<file path="src/rtl/mem_port_ctrl.sv">
// mem_port_ctrl: 4-phase req/ack responder for register-bank memory micro-ops.
// Optional handshake timeout when MEM_PORT_TIMEOUT_EN is defined.
module mem_port_ctrl #(
  parameter int DATA_W   = 16,
  parameter int ADDR_W   = 16,
  parameter int WAIT_MAX = 15
) (
  input  logic              clk,
  input  logic              rst_n,
  input  logic [1:0]        MC,
  input  logic [ADDR_W-1:0] addr,
  input  logic [DATA_W-1:0] WRdata,
  output logic [DATA_W-1:0] Mdata,
  output logic              mdata_valid,
  output logic              done,
  output logic              busy,
  output logic              err,
  output logic              mem_req,
  output logic              mem_we,
  output logic [ADDR_W-1:0] mem_addr,
  output logic [DATA_W-1:0] mem_wdata,
  input  logic [DATA_W-1:0] mem_rdata,
  input  logic              mem_ack
);

  typedef enum logic [1:0] {
    IDLE,
    REQ,
    RELEASE,
    DONE
  } state_t;

  state_t state;
  logic   rd_op;
  logic   op_wr;
  logic   op_rd;
  logic   op_bad;

  assign op_wr  = (MC == 2'b01);
  assign op_rd  = (MC == 2'b10);
  assign op_bad = (MC == 2'b11);

  if (WAIT_MAX < 1) begin : g_bad_wait
    $error("WAIT_MAX must be at least 1");
  end

`ifdef MEM_PORT_TIMEOUT_EN
  localparam int CW = $clog2(WAIT_MAX + 1);
  localparam logic [CW-1:0] CLAST = CW'(WAIT_MAX - 1);

  logic [CW-1:0] wcnt;
  logic          wexp;

  // last waiting cycle before the bound is reached
  assign wexp = (wcnt == CLAST);
`endif

  always_ff @(posedge clk or negedge rst_n) begin
    if (!rst_n) begin
      state       <= IDLE;
      rd_op       <= 1'b0;
      Mdata       <= '0;
      mdata_valid <= 1'b0;
      done        <= 1'b0;
      busy        <= 1'b0;
      err         <= 1'b0;
      mem_req     <= 1'b0;
      mem_we      <= 1'b0;
      mem_addr    <= '0;
      mem_wdata   <= '0;
`ifdef MEM_PORT_TIMEOUT_EN
      wcnt        <= '0;
`endif
    end else begin
      done        <= 1'b0;
      mdata_valid <= 1'b0;
      err         <= 1'b0;
      unique case (state)
        IDLE: begin
          busy <= 1'b0;
          unique case (1'b1)
            op_wr, op_rd: begin
              mem_addr <= addr;
              if (op_wr) mem_wdata <= WRdata;
              mem_we  <= MC[0];
              rd_op   <= MC[1];
              mem_req <= 1'b1;
              busy    <= 1'b1;
              state   <= REQ;
`ifdef MEM_PORT_TIMEOUT_EN
              wcnt    <= '0;
`endif
            end
            op_bad: err <= 1'b1;
            default: ;
          endcase
        end
        REQ: begin
          if (mem_ack) begin
            if (rd_op) Mdata <= mem_rdata;
            mem_req <= 1'b0;
            state   <= RELEASE;
`ifdef MEM_PORT_TIMEOUT_EN
            wcnt    <= '0;
          end else if (wexp) begin
            err     <= 1'b1;
            mem_req <= 1'b0;
            mem_we  <= 1'b0;
            busy    <= 1'b0;
            state   <= IDLE;
          end else begin
            wcnt    <= wcnt + 1'b1;
`endif
          end
        end
        RELEASE: begin
          if (!mem_ack) begin
            mem_we <= 1'b0;
            state  <= DONE;
`ifdef MEM_PORT_TIMEOUT_EN
          end else if (wexp) begin
            err     <= 1'b1;
            mem_req <= 1'b0;
            mem_we  <= 1'b0;
            busy    <= 1'b0;
            state   <= IDLE;
          end else begin
            wcnt    <= wcnt + 1'b1;
`endif
          end
        end
        DONE: begin
          // busy is left high here and drops on the first IDLE cycle
          done        <= 1'b1;
          mdata_valid <= rd_op;
          state       <= IDLE;
        end
      endcase
    end
  end

endmodule

</file>
<file path="config.mk">
export PLATFORM = asap7
export DESIGN_NAME = mem_port_ctrl
export DESIGN_NICKNAME = d
export VERILOG_FILES = /design/src/rtl/mem_port_ctrl.sv
export SDC_FILE = /design/constraint.sdc
export NUM_CORES = 1
export LEC_CHECK = 0
export BUFFER_PORTS_ARGS = -buffer_cell BUFx2_ASAP7_75t_R
export CAP_MARGIN = 0
export CORE_MARGIN = 1.2
export CORE_UTILIZATION = 55
export CORNER = TC
export CTS_BUF_LIST = BUFx16f_ASAP7_75t_R
export CTS_CLUSTER_DIAMETER = 15
export CTS_CLUSTER_SIZE = 24
export DETAILED_ROUTE_END_ITERATION = 10
export PLACE_DENSITY = 0.88
export SLEW_MARGIN = 20
export SYNTH_ARGS = -nofsm -noshare
export SYNTH_HDL_FRONTEND = slang
export SYNTH_SLANG_ARGS = --single-unit
export TNS_END_PERCENT = 30
</file>
<file path="constraint.sdc">
# times in ps, capacitances in fF
create_clock -name clk -period 315 [get_ports clk]
set_input_delay 0 -clock clk [delete_from_list [all_inputs] [get_ports clk]]
set_output_delay 0 -clock clk [all_outputs]
set_load 2 [all_outputs]
</file>
<file path="asap7_excerpts/config.mk">
# From asap7/config.mk (excerpt)
# The design's config.mk overrides what is set with ?=.
export DONT_USE_CELLS          = *x1p*_ASAP7* *xp*_ASAP7*
export DONT_USE_CELLS          += SDF* ICG*
export MIN_ROUTING_LAYER       ?= M2
export MIN_CLK_ROUTING_LAYER   ?= M4
export MAX_ROUTING_LAYER       ?= M7
</file>
<file path="asap7_excerpts/tech.lef">
# From asap7/lef/asap7_tech_1x_201209.lef (excerpt)
LAYER M1
  TYPE ROUTING ;
  DIRECTION VERTICAL ;
  PITCH 0.036 ;
  WIDTH 0.018 ;
END M1
LAYER M2
  TYPE ROUTING ;
  DIRECTION HORIZONTAL ;
  WIDTH 0.018 ;
  PITCH 0.045 0.036 ;
END M2
LAYER M3
  TYPE ROUTING ;
  DIRECTION VERTICAL ;
  PITCH 0.036 ;
  WIDTH 0.018 ;
END M3
LAYER M4
  TYPE ROUTING ;
  DIRECTION HORIZONTAL ;
  PITCH 0.048 ;
  WIDTH 0.024 ;
END M4
LAYER M5
  TYPE ROUTING ;
  DIRECTION VERTICAL ;
  PITCH 0.048 ;
  WIDTH 0.024 ;
END M5
LAYER M6
  TYPE ROUTING ;
  DIRECTION HORIZONTAL ;
  PITCH 0.064 ;
  WIDTH 0.032 ;
END M6
LAYER M7
  TYPE ROUTING ;
  DIRECTION VERTICAL ;
  PITCH 0.064 ;
  WIDTH 0.032 ;
  TYPE ROUTING ;
  DIRECTION VERTICAL ;
END M7
# From asap7/lef/asap7sc7p5t_28_R_1x_220121a.lef (excerpt)
SITE asap7sc7p5t
  CLASS CORE ;
  SIZE 0.054 BY 0.270 ;
END asap7sc7p5t
</file>
<file path="asap7_excerpts/setRC.tcl">
# From asap7/setRC.tcl (excerpt)
# kohm/um and fF/um, for estimates until the routed wires are extracted.
set_layer_rc -layer M2 -resistance 4.62311E-02 -capacitance 1.84542E-01
set_layer_rc -layer M3 -resistance 3.63251E-02 -capacitance 1.53955E-01
set_layer_rc -layer M4 -resistance 2.03083E-02 -capacitance 1.89434E-01
set_layer_rc -layer M5 -resistance 1.93005E-02 -capacitance 1.71593E-01
set_layer_rc -layer M6 -resistance 1.18619E-02 -capacitance 1.76146E-01
set_layer_rc -layer M7 -resistance 1.25311E-02 -capacitance 1.47030E-01
set_wire_rc -signal -resistance 3.23151E-02 -capacitance 1.73323E-01
set_wire_rc -clock -resistance 5.13971E-02 -capacitance 1.44549E-01
</file>
<file path="asap7_excerpts/cells.lib">
/* An excerpt, not the whole library; the values are those that the flow read. Cells: for some kinds
   of gate, the type with the most instances after synthesis (run 1). It also covers part of the
   worst setup path after layout (run 1). Delay tables are given for some arcs of that path, cut to
   the rows and columns near its slews and loads. All files have the units and conditions of the
   first. Other cells, attributes and tables are omitted. */
/* asap7/lib/NLDM/asap7sc7p5t_AO_RVT_TT_nldm_211120.lib.gz */
library (asap7sc7p5t_AO_RVT_TT_nldm_211120) {
  delay_model : table_lookup;
  capacitive_load_unit (1,ff);
  leakage_power_unit : "1pW";
  time_unit : "1ps";
  voltage_unit : "1V";
  input_threshold_pct_fall : 50;
  input_threshold_pct_rise : 50;
  nom_temperature : 25;
  nom_voltage : 0.7;
  output_threshold_pct_fall : 50;
  output_threshold_pct_rise : 50;
  slew_lower_threshold_pct_fall : 10;
  slew_lower_threshold_pct_rise : 10;
  slew_upper_threshold_pct_fall : 90;
  slew_upper_threshold_pct_rise : 90;
  operating_conditions (PVT_0P7V_25C) {
    process : 1;
    temperature : 25;
    voltage : 0.7;
  }
  cell (AO21x1_ASAP7_75t_R) {
    area : 0.08748;
    leakage_power () {
      value : 121.333;
    }
    pin (Y) {
      direction : output;
      function : "(A1 * A2) + (B)";
    }
    pin (A1) {
      direction : input;
      capacitance : 0.556025;
      rise_capacitance : 0.556025;
      fall_capacitance : 0.547479;
    }
    pin (A2) {
      direction : input;
      capacitance : 0.57002;
      rise_capacitance : 0.57002;
      fall_capacitance : 0.56961;
    }
    pin (B) {
      direction : input;
      capacitance : 0.570737;
      rise_capacitance : 0.56451;
      fall_capacitance : 0.570737;
    }
  }
}
/* asap7/lib/NLDM/asap7sc7p5t_INVBUF_RVT_TT_nldm_220122.lib.gz */
library (asap7sc7p5t_INVBUF_RVT_TT_nldm_211120) {
  lu_table_template (delay_template_7x7_x1) {
    variable_1 : input_net_transition;
    variable_2 : total_output_net_capacitance;
  }
  cell (BUFx3_ASAP7_75t_R) {
    area : 0.08748;
    pin (Y) {
      direction : output;
      function : "A";
      timing () {
        related_pin : "A";
        timing_sense : positive_unate;
        timing_type : combinational;
        cell_rise (delay_template_7x7_x1) {
          index_1 ("40, 80, 160");
          index_2 ("5.76, 11.52, 23.04");
          values ( \
            "32.3295, 40.228, 55.5787", \
            "39.5581, 47.4627, 62.842", \
            "49.3642, 57.2867, 72.6131" \
          );
        }
      }
    }
    pin (A) {
      direction : input;
      capacitance : 0.62959;
      rise_capacitance : 0.62959;
      fall_capacitance : 0.629566;
    }
  }
  cell (INVx1_ASAP7_75t_R) {
    area : 0.04374;
    leakage_power () {
      value : 51.1588;
    }
    pin (Y) {
      direction : output;
      function : "!A";
    }
    pin (A) {
      direction : input;
      capacitance : 0.619928;
      rise_capacitance : 0.619928;
      fall_capacitance : 0.619647;
    }
  }
}
/* asap7/lib/NLDM/asap7sc7p5t_OA_RVT_TT_nldm_211120.lib.gz */
library (asap7sc7p5t_OA_RVT_TT_nldm_211120) {
  lu_table_template (delay_template_7x7_x1) {
    variable_1 : input_net_transition;
    variable_2 : total_output_net_capacitance;
  }
  cell (OA21x2_ASAP7_75t_R) {
    area : 0.10206;
    pin (Y) {
      direction : output;
      function : "(A1 * B) + (A2 * B)";
      timing () {
        related_pin : "A2";
        timing_sense : positive_unate;
        timing_type : combinational;
        cell_rise (delay_template_7x7_x1) {
          index_1 ("20, 40, 80");
          index_2 ("1.44, 2.88, 5.76");
          values ( \
            "25.0815, 28.7889, 35.1427", \
            "30.4579, 34.2161, 40.6171", \
            "37.5219, 41.3087, 47.7612" \
          );
        }
      }
    }
    pin (A1) {
      direction : input;
      capacitance : 0.554684;
      rise_capacitance : 0.547145;
      fall_capacitance : 0.554684;
    }
    pin (A2) {
      direction : input;
      capacitance : 0.584891;
      rise_capacitance : 0.583924;
      fall_capacitance : 0.584891;
    }
    pin (B) {
      direction : input;
      capacitance : 0.572654;
      rise_capacitance : 0.572654;
      fall_capacitance : 0.565111;
    }
  }
}
/* asap7/lib/NLDM/asap7sc7p5t_SEQ_RVT_TT_nldm_220123.lib */
library (asap7sc7p5t_SEQ_RVT_TT_nldm_220123) {
  lu_table_template (delay_template_7x7) {
    variable_1 : input_net_transition;
    variable_2 : total_output_net_capacitance;
  }
  cell (DFFASRHQNx1_ASAP7_75t_R) {
    area : 0.37908;
    leakage_power () {
      value : 288.555;
    }
    pin (QN) {
      direction : output;
      function : "IQN";
      timing () {
        related_pin : "CLK";
        timing_sense : non_unate;
        timing_type : rising_edge;
        cell_rise (delay_template_7x7) {
          index_1 ("5, 10, 20");
          index_2 ("5.76, 11.52");
          values ( \
            "79.1087, 103.387", \
            "80.8384, 105.117", \
            "84.197, 108.496" \
          );
        }
      }
    }
    pin (CLK) {
      direction : input;
      capacitance : 0.462899;
      rise_capacitance : 0.462899;
      fall_capacitance : 0.461096;
    }
    pin (D) {
      direction : input;
      capacitance : 0.561679;
      rise_capacitance : 0.561679;
      fall_capacitance : 0.558755;
    }
    pin (RESETN) {
      direction : input;
      capacitance : 0.73979;
      rise_capacitance : 0.73979;
      fall_capacitance : 0.737324;
    }
    pin (SETN) {
      direction : input;
      capacitance : 1.07945;
      rise_capacitance : 1.07724;
      fall_capacitance : 1.07945;
    }
    ff (IQN,IQNN) {
      clear : "!SETN";
      clocked_on : "CLK";
      next_state : "!D";
      preset : "!RESETN";
    }
  }
}
/* asap7/lib/NLDM/asap7sc7p5t_SIMPLE_RVT_TT_nldm_211120.lib.gz */
library (asap7sc7p5t_SIMPLE_RVT_TT_nldm_211120) {
  lu_table_template (delay_template_7x7_x1) {
    variable_1 : input_net_transition;
    variable_2 : total_output_net_capacitance;
  }
  cell (AND3x1_ASAP7_75t_R) {
    area : 0.08748;
    leakage_power () {
      value : 100.76;
    }
    pin (Y) {
      direction : output;
      function : "(A * B * C)";
    }
    pin (A) {
      direction : input;
      capacitance : 0.589755;
      rise_capacitance : 0.589102;
      fall_capacitance : 0.589755;
    }
    pin (B) {
      direction : input;
      capacitance : 0.553015;
      rise_capacitance : 0.553015;
      fall_capacitance : 0.541101;
    }
    pin (C) {
      direction : input;
      capacitance : 0.55229;
      rise_capacitance : 0.55229;
      fall_capacitance : 0.539277;
    }
  }
  cell (NAND2x2_ASAP7_75t_R) {
    area : 0.1458;
    pin (Y) {
      direction : output;
      function : "(!A) + (!B)";
      timing () {
        related_pin : "B";
        timing_sense : negative_unate;
        timing_type : combinational;
        cell_rise (delay_template_7x7_x1) {
          index_1 ("20, 40, 80, 160");
          index_2 ("11.52, 23.04");
          values ( \
            "34.3481, 57.3793", \
            "42.0118, 64.8345", \
            "56.0028, 79.8764", \
            "77.4247, 108.551" \
          );
        }
      }
    }
    pin (A) {
      direction : input;
      capacitance : 1.92205;
      rise_capacitance : 1.92205;
      fall_capacitance : 1.84754;
    }
    pin (B) {
      direction : input;
      capacitance : 2.03952;
      rise_capacitance : 2.03814;
      fall_capacitance : 2.03952;
    }
  }
  cell (NOR2x2_ASAP7_75t_R) {
    area : 0.1458;
    pin (Y) {
      direction : output;
      function : "(!A * !B)";
      timing () {
        related_pin : "B";
        timing_sense : negative_unate;
        timing_type : combinational;
        cell_fall (delay_template_7x7_x1) {
          index_1 ("20, 40, 80");
          index_2 ("5.76, 11.52, 23.04, 46.08");
          values ( \
            "20.0166, 29.4381, 48.2054, 85.619", \
            "26.3428, 36.6075, 55.2911, 92.6431", \
            "35.2838, 48.8873, 69.9344, 107.437" \
          );
        }
      }
    }
    pin (A) {
      direction : input;
      capacitance : 1.93079;
      rise_capacitance : 1.86264;
      fall_capacitance : 1.93079;
    }
    pin (B) {
      direction : input;
      capacitance : 2.05083;
      rise_capacitance : 2.05083;
      fall_capacitance : 2.04352;
    }
  }
}
</file>
# == Use of the excerpt's cells after synthesis (run 1) ==
# synth_cell_usage
cell,count,area_um2
INVx1,59,2.581
DFFASRHQNx1,57,21.608
AND3x1,32,2.799
AO21x1,27,2.362
OA21x2,21,2.143
BUFx3,5,0.437
NOR2x2,2,0.292
NAND2x2,1,0.146
other types (16),51,5.249
all cells,255,37.616

# == Cell delays on the worst setup path of the routed design (run 1) ==
# Loads are pin plus wire capacitance. Wire resistance can move a delay away from a plain table lookup.
# layout_path_start
path_kind,reg2reg
launch_clk_at_ps,45.0
# layout_arcs
cell,pins,edge_in_out,input_wire_delay_ps,input_transition_ps,fanout,load_fF,cell_delay_ps,t_out_ps
DFFASRHQNx1,CLK to QN,rise to rise,0.0,9.1,5,6.34,82.6,127.7
BUFx3,A to Y,rise to rise,0.5,69.9,8,7.81,40.3,168.5
NOR2x2,B to Y,rise to fall,0.6,29.0,17,13.44,34.5,203.6
NAND2x2,B to Y,fall to rise,1.7,61.0,16,11.82,49.4,254.7
OA21x2,A2 to Y,rise to rise,2.1,67.6,1,0.83,33.7,290.6
# layout_path_end
arrival_time_ps,290.6
t_required_ps,341.6
setup_slack_ps,50.9

==> impl_metrics.py, run 1 <==
metrics = {
    "global_routing": {
        "grt_pass1_wl_mm": 1.46,
        "grt_pass1_vias": 3067,
        "grt_usage_pct": 10.2,
        "grt_max_degree": 58,
        "grt_overflow": 0,
    },
    "clock_tree": {
        "post-cts-setup-buffers": 0,
        "cts_sinks": 57,
        "htreeDepth": 3,
        "numCtsBuffers": 9,
        "insertion_delay_ps": 45,
        "path_clk_slew_ps": 10,
        "cts_tree": "built",
        "root_buffer": "BUFx16f",
        "clockBufferDepth": 2,
    },
    "timing": {
        "relSlewSlack_pct": 64.7,
        "finalSetupViolations": 0,
        "worst_slew_pin_slew_ps": 113,
        "hold_slack_ps": 1.23,
        "hold_violations": 0,
        "max_freq_ghz": 3.79,
        "period_needed_ps": 264,
        "setup_slack_ps": 50.9,
        "slew_violations": 0,
        "rsz0062_at_grt": "no",
        "clock_skew_ps": 2.62,
        "setup_tns_ps": 0,
        "finalCritPeriodShare_pct": 83.8,
    },
    "layout": {
        "layout.cells.non_filler": 539,
        "fill_cells": 267,
        "syn2layout_area_growth_pct": 49.9,
        "layout.nets": 527,
        "drive_gt1_share_pct": 45.9,
        "n_antenna_cell": 0,
        "post-route-util_pct": 84.8,
    },
    "drt": {
        "postRouteAntennaNets": 0,
        "drt_iter0_drc": 79,
        "vias": 3219,
        "drt-vias-per-instance": 5.97,
        "firstDrtPassIters": 2,
        "wire_per_inst_um": 1.73,
        "routed_wl_um": 934,
        "drc": 0,
    },
    "worst_setup_path": {
        "endpoint_kind": "register",
        "startpoint_type": "register",
        "required_ps": 342,
        "ff2ff_path_depth": 4,
        "worstPathMaxFanout": 17,
        "worst-setup-path-type": "register to register",
        "arrival_ps": 291,
    },
    "power_and_ir_drop": {
        "ir_worst_vdd_v": 0.00790,
        "p_per_area_nw_per_um2": 21200,
        "p_leak_nw": 40.2,
    },
    "synthesis": {
        "syn_area_um2": 37.6,
        "ys_ff_latch": 57,
        "synth_warnings": 1,
        "synth_cell_type_count": 24,
        "ys_seq_area_share_pct": 57.4,
        "synth_area_per_cell_um2": 0.148,
        "synth_cells": 255,
    },
    "die": {
        "die_area_um2": 114,
        "die_w_um": 10.7,
        "start_util_pct": 56.6,
        "rows": 30,
        "coreArea_um2": 66.5,
        "pin_count": 107,
        "dieHeight_um": 10.7,
    },
    "placed_design": {
        "placed_cells": 468,
        "post-dp-hpwl_um": 612,
        "place_congestion": 0.553,
        "pre_cts_ws_ps": 59.3,
        "port-buffer-count": 106,
    },
    "outcome": {
        "status": "finished, final reports clean",
    },
    "hold_path": {
        "hp-class": "input port to register",
        "min_path_cells": 3,
    },
    "run": {
        "cap_violations": 0,
    },
}
-- per-layer routing --
metal  vias to the layer above  wire length [um]  track usage, %
M3                         321               473            21.4
M7                           -                 0               0
M2                        1640               272            19.9
M6                           0                 0               0
M4                          71               121            3.95
M1                        1187                 -               -
M5                           0                67            4.65
-- power by group --
group	leakage, nW	internal, mW	total (mW)	switching [mW]
sequential	9.89	0.353	0.395	0.0419
combinational	25.3	0.237	0.493	0.256
clock	5.04	0.202	0.304	0.102
-- synth_stat cells --
cell         number  area [um^2]
OR3x1            17         1.49
AO21x1           27         2.36
OA21x2           21         2.14
BUFx4f            1        0.117
AND2x4            1        0.146
INVx1            59         2.58
BUFx6f            4        0.583
OR2x2             2        0.175
TIEHIx1           1       0.0437
BUFx2             3        0.219
NAND3x2           1        0.292
AND2x2            2        0.175
NAND2x1           2        0.175
NAND2x2           1        0.146
AOI211x1          1        0.175
NOR2x2            2        0.292
NOR2x1            4        0.350
OR4x1             1        0.102
BUFx3             5        0.437
AND3x1           32         2.80
DFFASRHQNx1      57         21.6
OA211x2           1        0.117
XOR2x1            1        0.175
AO21x2            9        0.919
-- per-stage QoR --
stage | cell area [um^2] | power [mW]
after floorplan | 40.1 | 0.731
after global placement | 48.5 | 0.862
after detailed placement | 48.5 | 0.873
after CTS | 55.4 | 1.19
after global routing | 56.4 | 1.23
final | 56.4 | 1.19
-- area by class of cell --
type                       count  area [um^2]  share of cell area (%)
sequential                    57         21.6                    38.3
tap                           60         1.75                    3.10
clock buffer                   9         2.89                    5.12
timing repair buffer         165         12.6                    22.3
clock inverter                 7        0.452                   0.802
inverter                      59         2.58                    4.58
tie                           57         2.49                    4.42
multi-input combinational    125         12.0                    21.3
-- cell families (layout without fill, tap and decap cells) --
family                 count (synthesis)  after routing  share of synthesized area (%)
XOR/XNOR                               1              1                          0.465
AND/OR/NAND/NOR                       65             65                           16.3
AO/OA/AOI/OAI                         59             59                           15.2
buffers and inverters                 72            240                           10.5
flip-flops                            57             57                           57.4
other                                  1             57                          0.116
-- repair_timing --
action                                 in CTS  in global routing
gates resized for setup                     0                  0
endpoints found under the hold margin      47                 58
hold buffers                               49                  4
-- final timing paths --
check	end	start	slack, ps
max	Mdata[8]	state[0]	51
min	mem_wdata[13]	WRdata[13]	1
max reg2reg	Mdata[8]	state[0]	51
min reg2reg	Mdata[10]	Mdata[10]	70
max in group asynchronous	mem_addr[6]	rst_n	281
min in group asynchronous	Mdata[6]	rst_n	8
-- cells in the final DEF, fill, tap and decap left out, types with 9 or more instances in the layout --
master       netlist  layout
AND3x1            32      32
INVx1             59      60
DFFASRHQNx1       57      57
OA21x2            21      21
AO21x2             9       9
BUFx2              3     159
OR3x1             17      17
BUFx16f            0      11
TIEHIx1            1      57
AO21x1            27      27
-- worst max-delay path, stage by stage (launching register included) --
cell         delay [ps]
DFFASRHQNx1          83
BUFx3                40
NOR2x2               35
NAND2x2              49
OA21x2               34
-- flip-flops by register name, indices dropped and copies added (netlist names) --
signal       flops
mem_wdata       16
mem_addr        16
busy             1
Mdata           16
mdata_valid      1
mem_req          1
done             1
mem_we           1
err              1
rd_op            1
state            2
Note: power is estimated with default switching activity, not from simulation.
==> inputs of run 2 (changes only) <==
CORE_UTILIZATION = 46   (was 55)
PLACE_DENSITY = 0.79   (was 0.88)
clock period = 235 ps   (was 315 ps; I/O delays follow)
==> run 2 against run 1 <==
Cell area is 0.34% higher; worst setup slack worse by 38 ps; count of clock-buffer cells in the layout unchanged; largest cell class unchanged; non-clock buffer count up 3; clock power increased by 34%; total power increased by 35%.
==> impl_metrics.py, run 2 (synthesis results as in run 1) <==
metrics = {
    "outcome": {
        "status": "finished, final reports clean",
    },
    "hold_path": {
        "hp-class": "input port to register",
    },
    "placed_design": {
        "pre_cts_ws_ps": -5.96,
        "place_congestion": 0.529,
        "placed_cell_area_um2": 49.4,
        "port-buffer-count": 106,
        "post-dp-hpwl_um": 615,
    },
    "die": {
        "die_w_um": 11.4,
        "coreArea_um2": 77.4,
        "dieHeight_um": 11.4,
        "die_area_um2": 131,
        "start_util_pct": 48.6,
        "rows": 32,
        "pin_count": 107,
    },
    "power_and_ir_drop": {
        "pwr-share-comb_pct": 42.0,
        "p_int_mw": 1.08,
        "p_leak_nw": 40.4,
        "p_per_area_nw_per_um2": 28400,
        "power.net_switching_uw": 530,
        "p_total_mw": 1.61,
        "pwr-share-seq_pct": 32.7,
        "p_clk_share_pct": 25.3,
        "ir_worst_vdd_v": 0.00959,
        "p_sw_share_pct": 33.0,
    },
    "global_routing": {
        "grt_usage_pct": 8.10,
        "grt_pass1_vias": 2969,
        "grt_max_degree": 33,
        "grt_overflow": 0,
        "grt_pass1_wl_mm": 1.40,
    },
    "clock_tree": {
        "root_buffer": "BUFx16f",
        "path_clk_slew_ps": 10,
        "clockBufferDepth": 2,
        "cts_sinks": 57,
        "cts_tree": "built",
        "htreeDepth": 3,
        "numCtsBuffers": 9,
        "insertion_delay_ps": 46,
    },
    "worst_setup_path": {
        "endpoint_kind": "register",
        "required_ps": 260,
        "arrival_ps": 248,
        "path_cells": "AND2x4, BUFx3, AND3x1, AO21x2",
        "worst-setup-path-type": "register to register",
        "startpoint_type": "register",
        "max_stage_delay_ps": 86,
        "worstPathMaxFanout": 17,
        "cp_top_family": "flip-flops",
        "slowest_stage": "DFFASRHQNx1",
        "worst-path-buf-inv": 1,
    },
    "layout": {
        "top_regs": "Mdata x16, mem_addr x16, mem_wdata x16",
        "drive_gt1_share_pct": 46.7,
        "layout.nets": 530,
        "n_antenna_cell": 0,
        "layout_common_cells": "156 x BUFx2, 59 x INVx1, 57 x DFFASRHQNx1, 57 x TIEHIx1, 32 x AND3x1",
        "post-route-util_pct": 73.0,
        "final_common_cell": "BUFx2",
        "design_area_um2": 56.6,
        "fill_cells": 414,
        "syn2layout_area_growth_pct": 50.4,
    },
    "timing": {
        "period_needed_ps": 222,
        "worst_slew_pin_slew_ps": 109,
        "slew_violations": 0,
        "hold_violations": 0,
        "clock_skew_ps": 4.07,
        "finalCritPeriodShare_pct": 94.6,
        "max_freq_ghz": 4.50,
        "rsz0062_at_grt": "no",
        "relSlewSlack_pct": 66.0,
        "setup_slack_ps": 12.7,
        "finalSetupViolations": 0,
        "setup_tns_ps": 0,
    },
    "drt": {
        "vias": 3147,
        "wire_per_inst_um": 1.57,
        "firstDrtPassIters": 3,
        "postRouteAntennaNets": 0,
        "drt_iter0_drc": 76,
        "drt-vias-per-instance": 5.76,
        "routed_wl_um": 859,
        "drc": 0,
    },
    "run": {
        "cap_violations": 0,
    },
}
[run 2: changes by cell type in the layout (fill, tap and decap cells not counted)]
cell / delta
BUFx16f: -2
BUFx2: -3
BUFx3: +5
BUFx6f: +3
INVx1: -1
INVx3: +3
INVx4: -2
NAND2x1: -1
NAND2x2: +1
[run 2: worst reg2reg max path, stage by stage (launching register included)]
cell	delay, ps
DFFASRHQNx1	86
AND2x4	35
BUFx3	32
AND3x1	33
AO21x2	17
[run 2: area by class of cell]
cell class,instances,area (um^2),area share (%)
tie cells,57,2.49,4.41
multi-input cells,125,12.1,21.4
well taps,64,1.87,3.30
inverters,59,2.58,4.56
clock inverters,7,0.452,0.799
clock buffers,9,2.89,5.10
flip-flops and latches,57,21.6,38.2
repair buffers,168,12.6,22.3
[run 2: metrics by stage]
step                hold WS (ps)  std cells
global placement            20.2        478
finish                    0.0941        546
CTS                       0.0859        546
floorplan                  -21.2        311
global route               0.698        546
detailed placement          21.0        478
[run 2: power by group through the flow]
stage / Sequential, mW / Combinational (mW) / Clock, mW
2_1_floorplan: 0.521 / 0.459 / 0
3_3_place_gp: 0.528 / 0.650 / 0
3_5_place_dp: 0.530 / 0.655 / 0
4_1_cts: 0.526 / 0.679 / 0.409
5_1_grt: 0.533 / 0.710 / 0.420
6_report: 0.526 / 0.674 / 0.407
[run 2: timing repair]
item | in CTS | in global routing
endpoints found under the setup margin | 44 | 0
setup buffers | 2 | 0
hold endpoints to repair | 70 | 0
hold buffers | 50 | 0
gates resized for setup | 1 | 0
[run 2: final timing paths]
path / startpoint / cells past startpoint / to / slack [ps]
min in group asynchronous: rst_n / 4 / rd_op / 4
worst min register to register: mem_addr[6] / 2 / mem_addr[6] / 70
worst min-delay path: WRdata[9] / 3 / mem_wdata[9] / 0.09
worst max register to register: state[0] / 4 / mem_addr[12] / 13
worst max-delay path: state[0] / 4 / mem_addr[12] / 13
max in group asynchronous: rst_n / 4 / Mdata[2] / 182
[run 2: routing by layer]
metal	global-route usage, %	part of all wire [%]	wire length [um]	vias up
M3	15.0	45	388	236
M2	17.3	35	303	1654
M1	-	-	-	1192
M6	0	0	0	0
M4	3.86	13	110	65
M5	3.92	6.6	57	0
M7	0	0	0	-
==> inputs of run 3 (changes only) <==
BUFFER_PORTS_ARGS = unset   (was -buffer_cell BUFx2_ASAP7_75t_R)
CORE_UTILIZATION = 40   (was 46)
DONT_BUFFER_PORTS = 1   (was unset)
PLACE_DENSITY = 0.58   (was 0.79)
clock period = 275 ps   (was 235 ps; I/O delays follow)
==> run 3 against run 2 <==
Cell area decreased by 6.7%; non-clock buffer count down 55; sequential power fell by 14%; combinational power shrank 30%; wire length increased by 1.7%; critical path depth stayed put; register-to-register slack barely moved; highest routed layer unchanged.
==> impl_metrics.py, run 3 (synthesis results as in run 1) <==
metrics = {
    "timing": {
        "relSlewSlack_pct": 62.3,
        "hold_slack_ps": 1.03,
        "worst_slew_pin_slew_ps": 121,
        "slew_violations": 0,
        "period_needed_ps": 262,
        "setup_slack_ps": 12.9,
        "max_freq_ghz": 3.82,
        "hold_violations": 0,
        "setup_tns_ps": 0,
        "rsz0062_at_grt": "no",
        "clock_skew_ps": 2.80,
        "finalCritPeriodShare_pct": 95.3,
        "finalSetupViolations": 0,
    },
    "drt": {
        "drc": 0,
        "top_layer": "M5",
        "routedLengthm2_um": 307,
        "drt-vias-per-instance": 5.93,
        "drt_iter0_drc": 96,
        "routed_wl_um": 874,
        "wire_per_inst_um": 1.76,
        "dr_wl_m3_um": 411,
        "vias": 2946,
        "m4WireLength_um": 81,
        "firstDrtPassIters": 4,
        "postRouteAntennaNets": 0,
    },
    "layout": {
        "top_regs": "Mdata x16, mem_addr x16, mem_wdata x16",
        "syn2layout_area_growth_pct": 40.4,
        "layout_common_cells": "106 x BUFx2, 60 x INVx1, 57 x DFFASRHQNx1, 57 x TIEHIx1, 32 x AND3x1",
        "final_common_cell": "BUFx2",
        "layout.nets": 475,
        "fill_cells": 509,
        "n_antenna_cell": 0,
        "drive_gt1_share_pct": 39.3,
    },
    "clock_tree": {
        "numCtsBuffers": 9,
        "cts_resized": 0,
        "path_clk_slew_ps": 9,
        "post-cts-setup-buffers": 0,
        "cts_sinks": 57,
        "clockBufferDepth": 2,
        "htreeDepth": 3,
        "cts-hold-fix-buffers": 102,
        "cts_tree": "built",
        "insertion_delay_ps": 45,
        "root_buffer": "BUFx16f",
    },
    "worst_setup_path": {
        "path_cells": "BUFx3, NOR2x2, NAND2x2, OA21x2",
        "worstPathMaxFanout": 17,
        "ff2ff_path_depth": 4,
        "slowest_stage": "DFFASRHQNx1",
        "cp_top_family": "simple AND/OR/NAND/NOR gates",
        "worst-setup-path-type": "register to register",
        "max_stage_delay_ps": 83,
        "arrival_ps": 288,
        "worst-path-buf-inv": 1,
        "required_ps": 301,
        "cp_num_cells": 4,
        "endpoint_kind": "register",
        "startpoint_type": "register",
    },
    "hold_path": {
        "min_path_cells": 4,
        "hp-class": "input port to register",
    },
    "die": {
        "coreArea_um2": 90.8,
        "start_util_pct": 41.4,
        "die_w_um": 12.1,
        "pin_count": 107,
        "die_area_um2": 146,
        "rows": 35,
        "dieHeight_um": 12.1,
    },
    "run": {
        "cap_violations": 0,
    },
    "power_and_ir_drop": {
        "ir_worst_vdd_v": 0.00614,
        "p_per_area_nw_per_um2": 24100,
        "p_leak_nw": 38.5,
    },
    "global_routing": {
        "grt_pass1_wl_mm": 1.40,
        "grt_max_degree": 58,
        "grt_usage_pct": 7.40,
        "grt_pass1_vias": 2891,
        "grt_overflow": 0,
    },
    "outcome": {
        "status": "finished, final reports clean",
    },
    "placed_design": {
        "post-dp-hpwl_um": 557,
        "port-buffer-count": 0,
        "place_congestion": 0.549,
        "pre_cts_ws_ps": 17.4,
    },
}
## run 3: final timing paths
| path | from | to | slack [ps] |
|---|---|---|---|
| min in group asynchronous | rst_n | mem_addr[2] | 3 |
| setup / recovery | state[0] | Mdata[8] | 13 |
| max in group asynchronous | rst_n | Mdata[10] | 222 |
| hold / removal | mem_ack | state[0] | 1 |
| setup reg to reg | state[0] | Mdata[8] | 13 |
| hold reg to reg | mem_req | mem_req | 78 |
## run 3: tightest hold or removal path: stages
cell and delay, ps:
BUFx2 16, INVx1 9, AND3x1 16, AO21x1 18
## run 3: area by class of cell
cell class,count,area [um^2],share of cell area (%)
clock buffer,9,2.89,5.47
tie,57,2.49,4.72
tap,70,2.04,3.87
timing repair buffer,113,8.69,16.5
clock inverter,7,0.467,0.884
inverter,59,2.58,4.89
sequential,57,21.6,40.9
multi-input combinational,125,12.0,22.8
## run 3: metal layers
layer / track usage, % / vias to the layer above
M5: 4.21 / 0
M1: - / 1083
M4: 3.01 / 77
M7: 0 / -
M2: 14.8 / 1569
M3: 14.5 / 217
M6: 0 / 0
## run 3: report_power, final
group / internal [mW] / total (mW) / switching, mW
logic: 0.203 / 0.471 / 0.269
registers: 0.405 / 0.451 / 0.0461
clock network: 0.232 / 0.351 / 0.119
## run 3: through the flow
stage	cells	instance area [um^2]	utilization (%)	total power, mW
2_1_floorplan	311	40.1	-	0.837
3_3_place_gp	373	41.2	45.3	0.871
3_5_place_dp	373	41.2	45.3	0.875
4_1_cts	491	52.0	57.2	1.27
5_1_grt	497	52.8	58.1	1.32
6_report	497	52.8	58.1	1.27
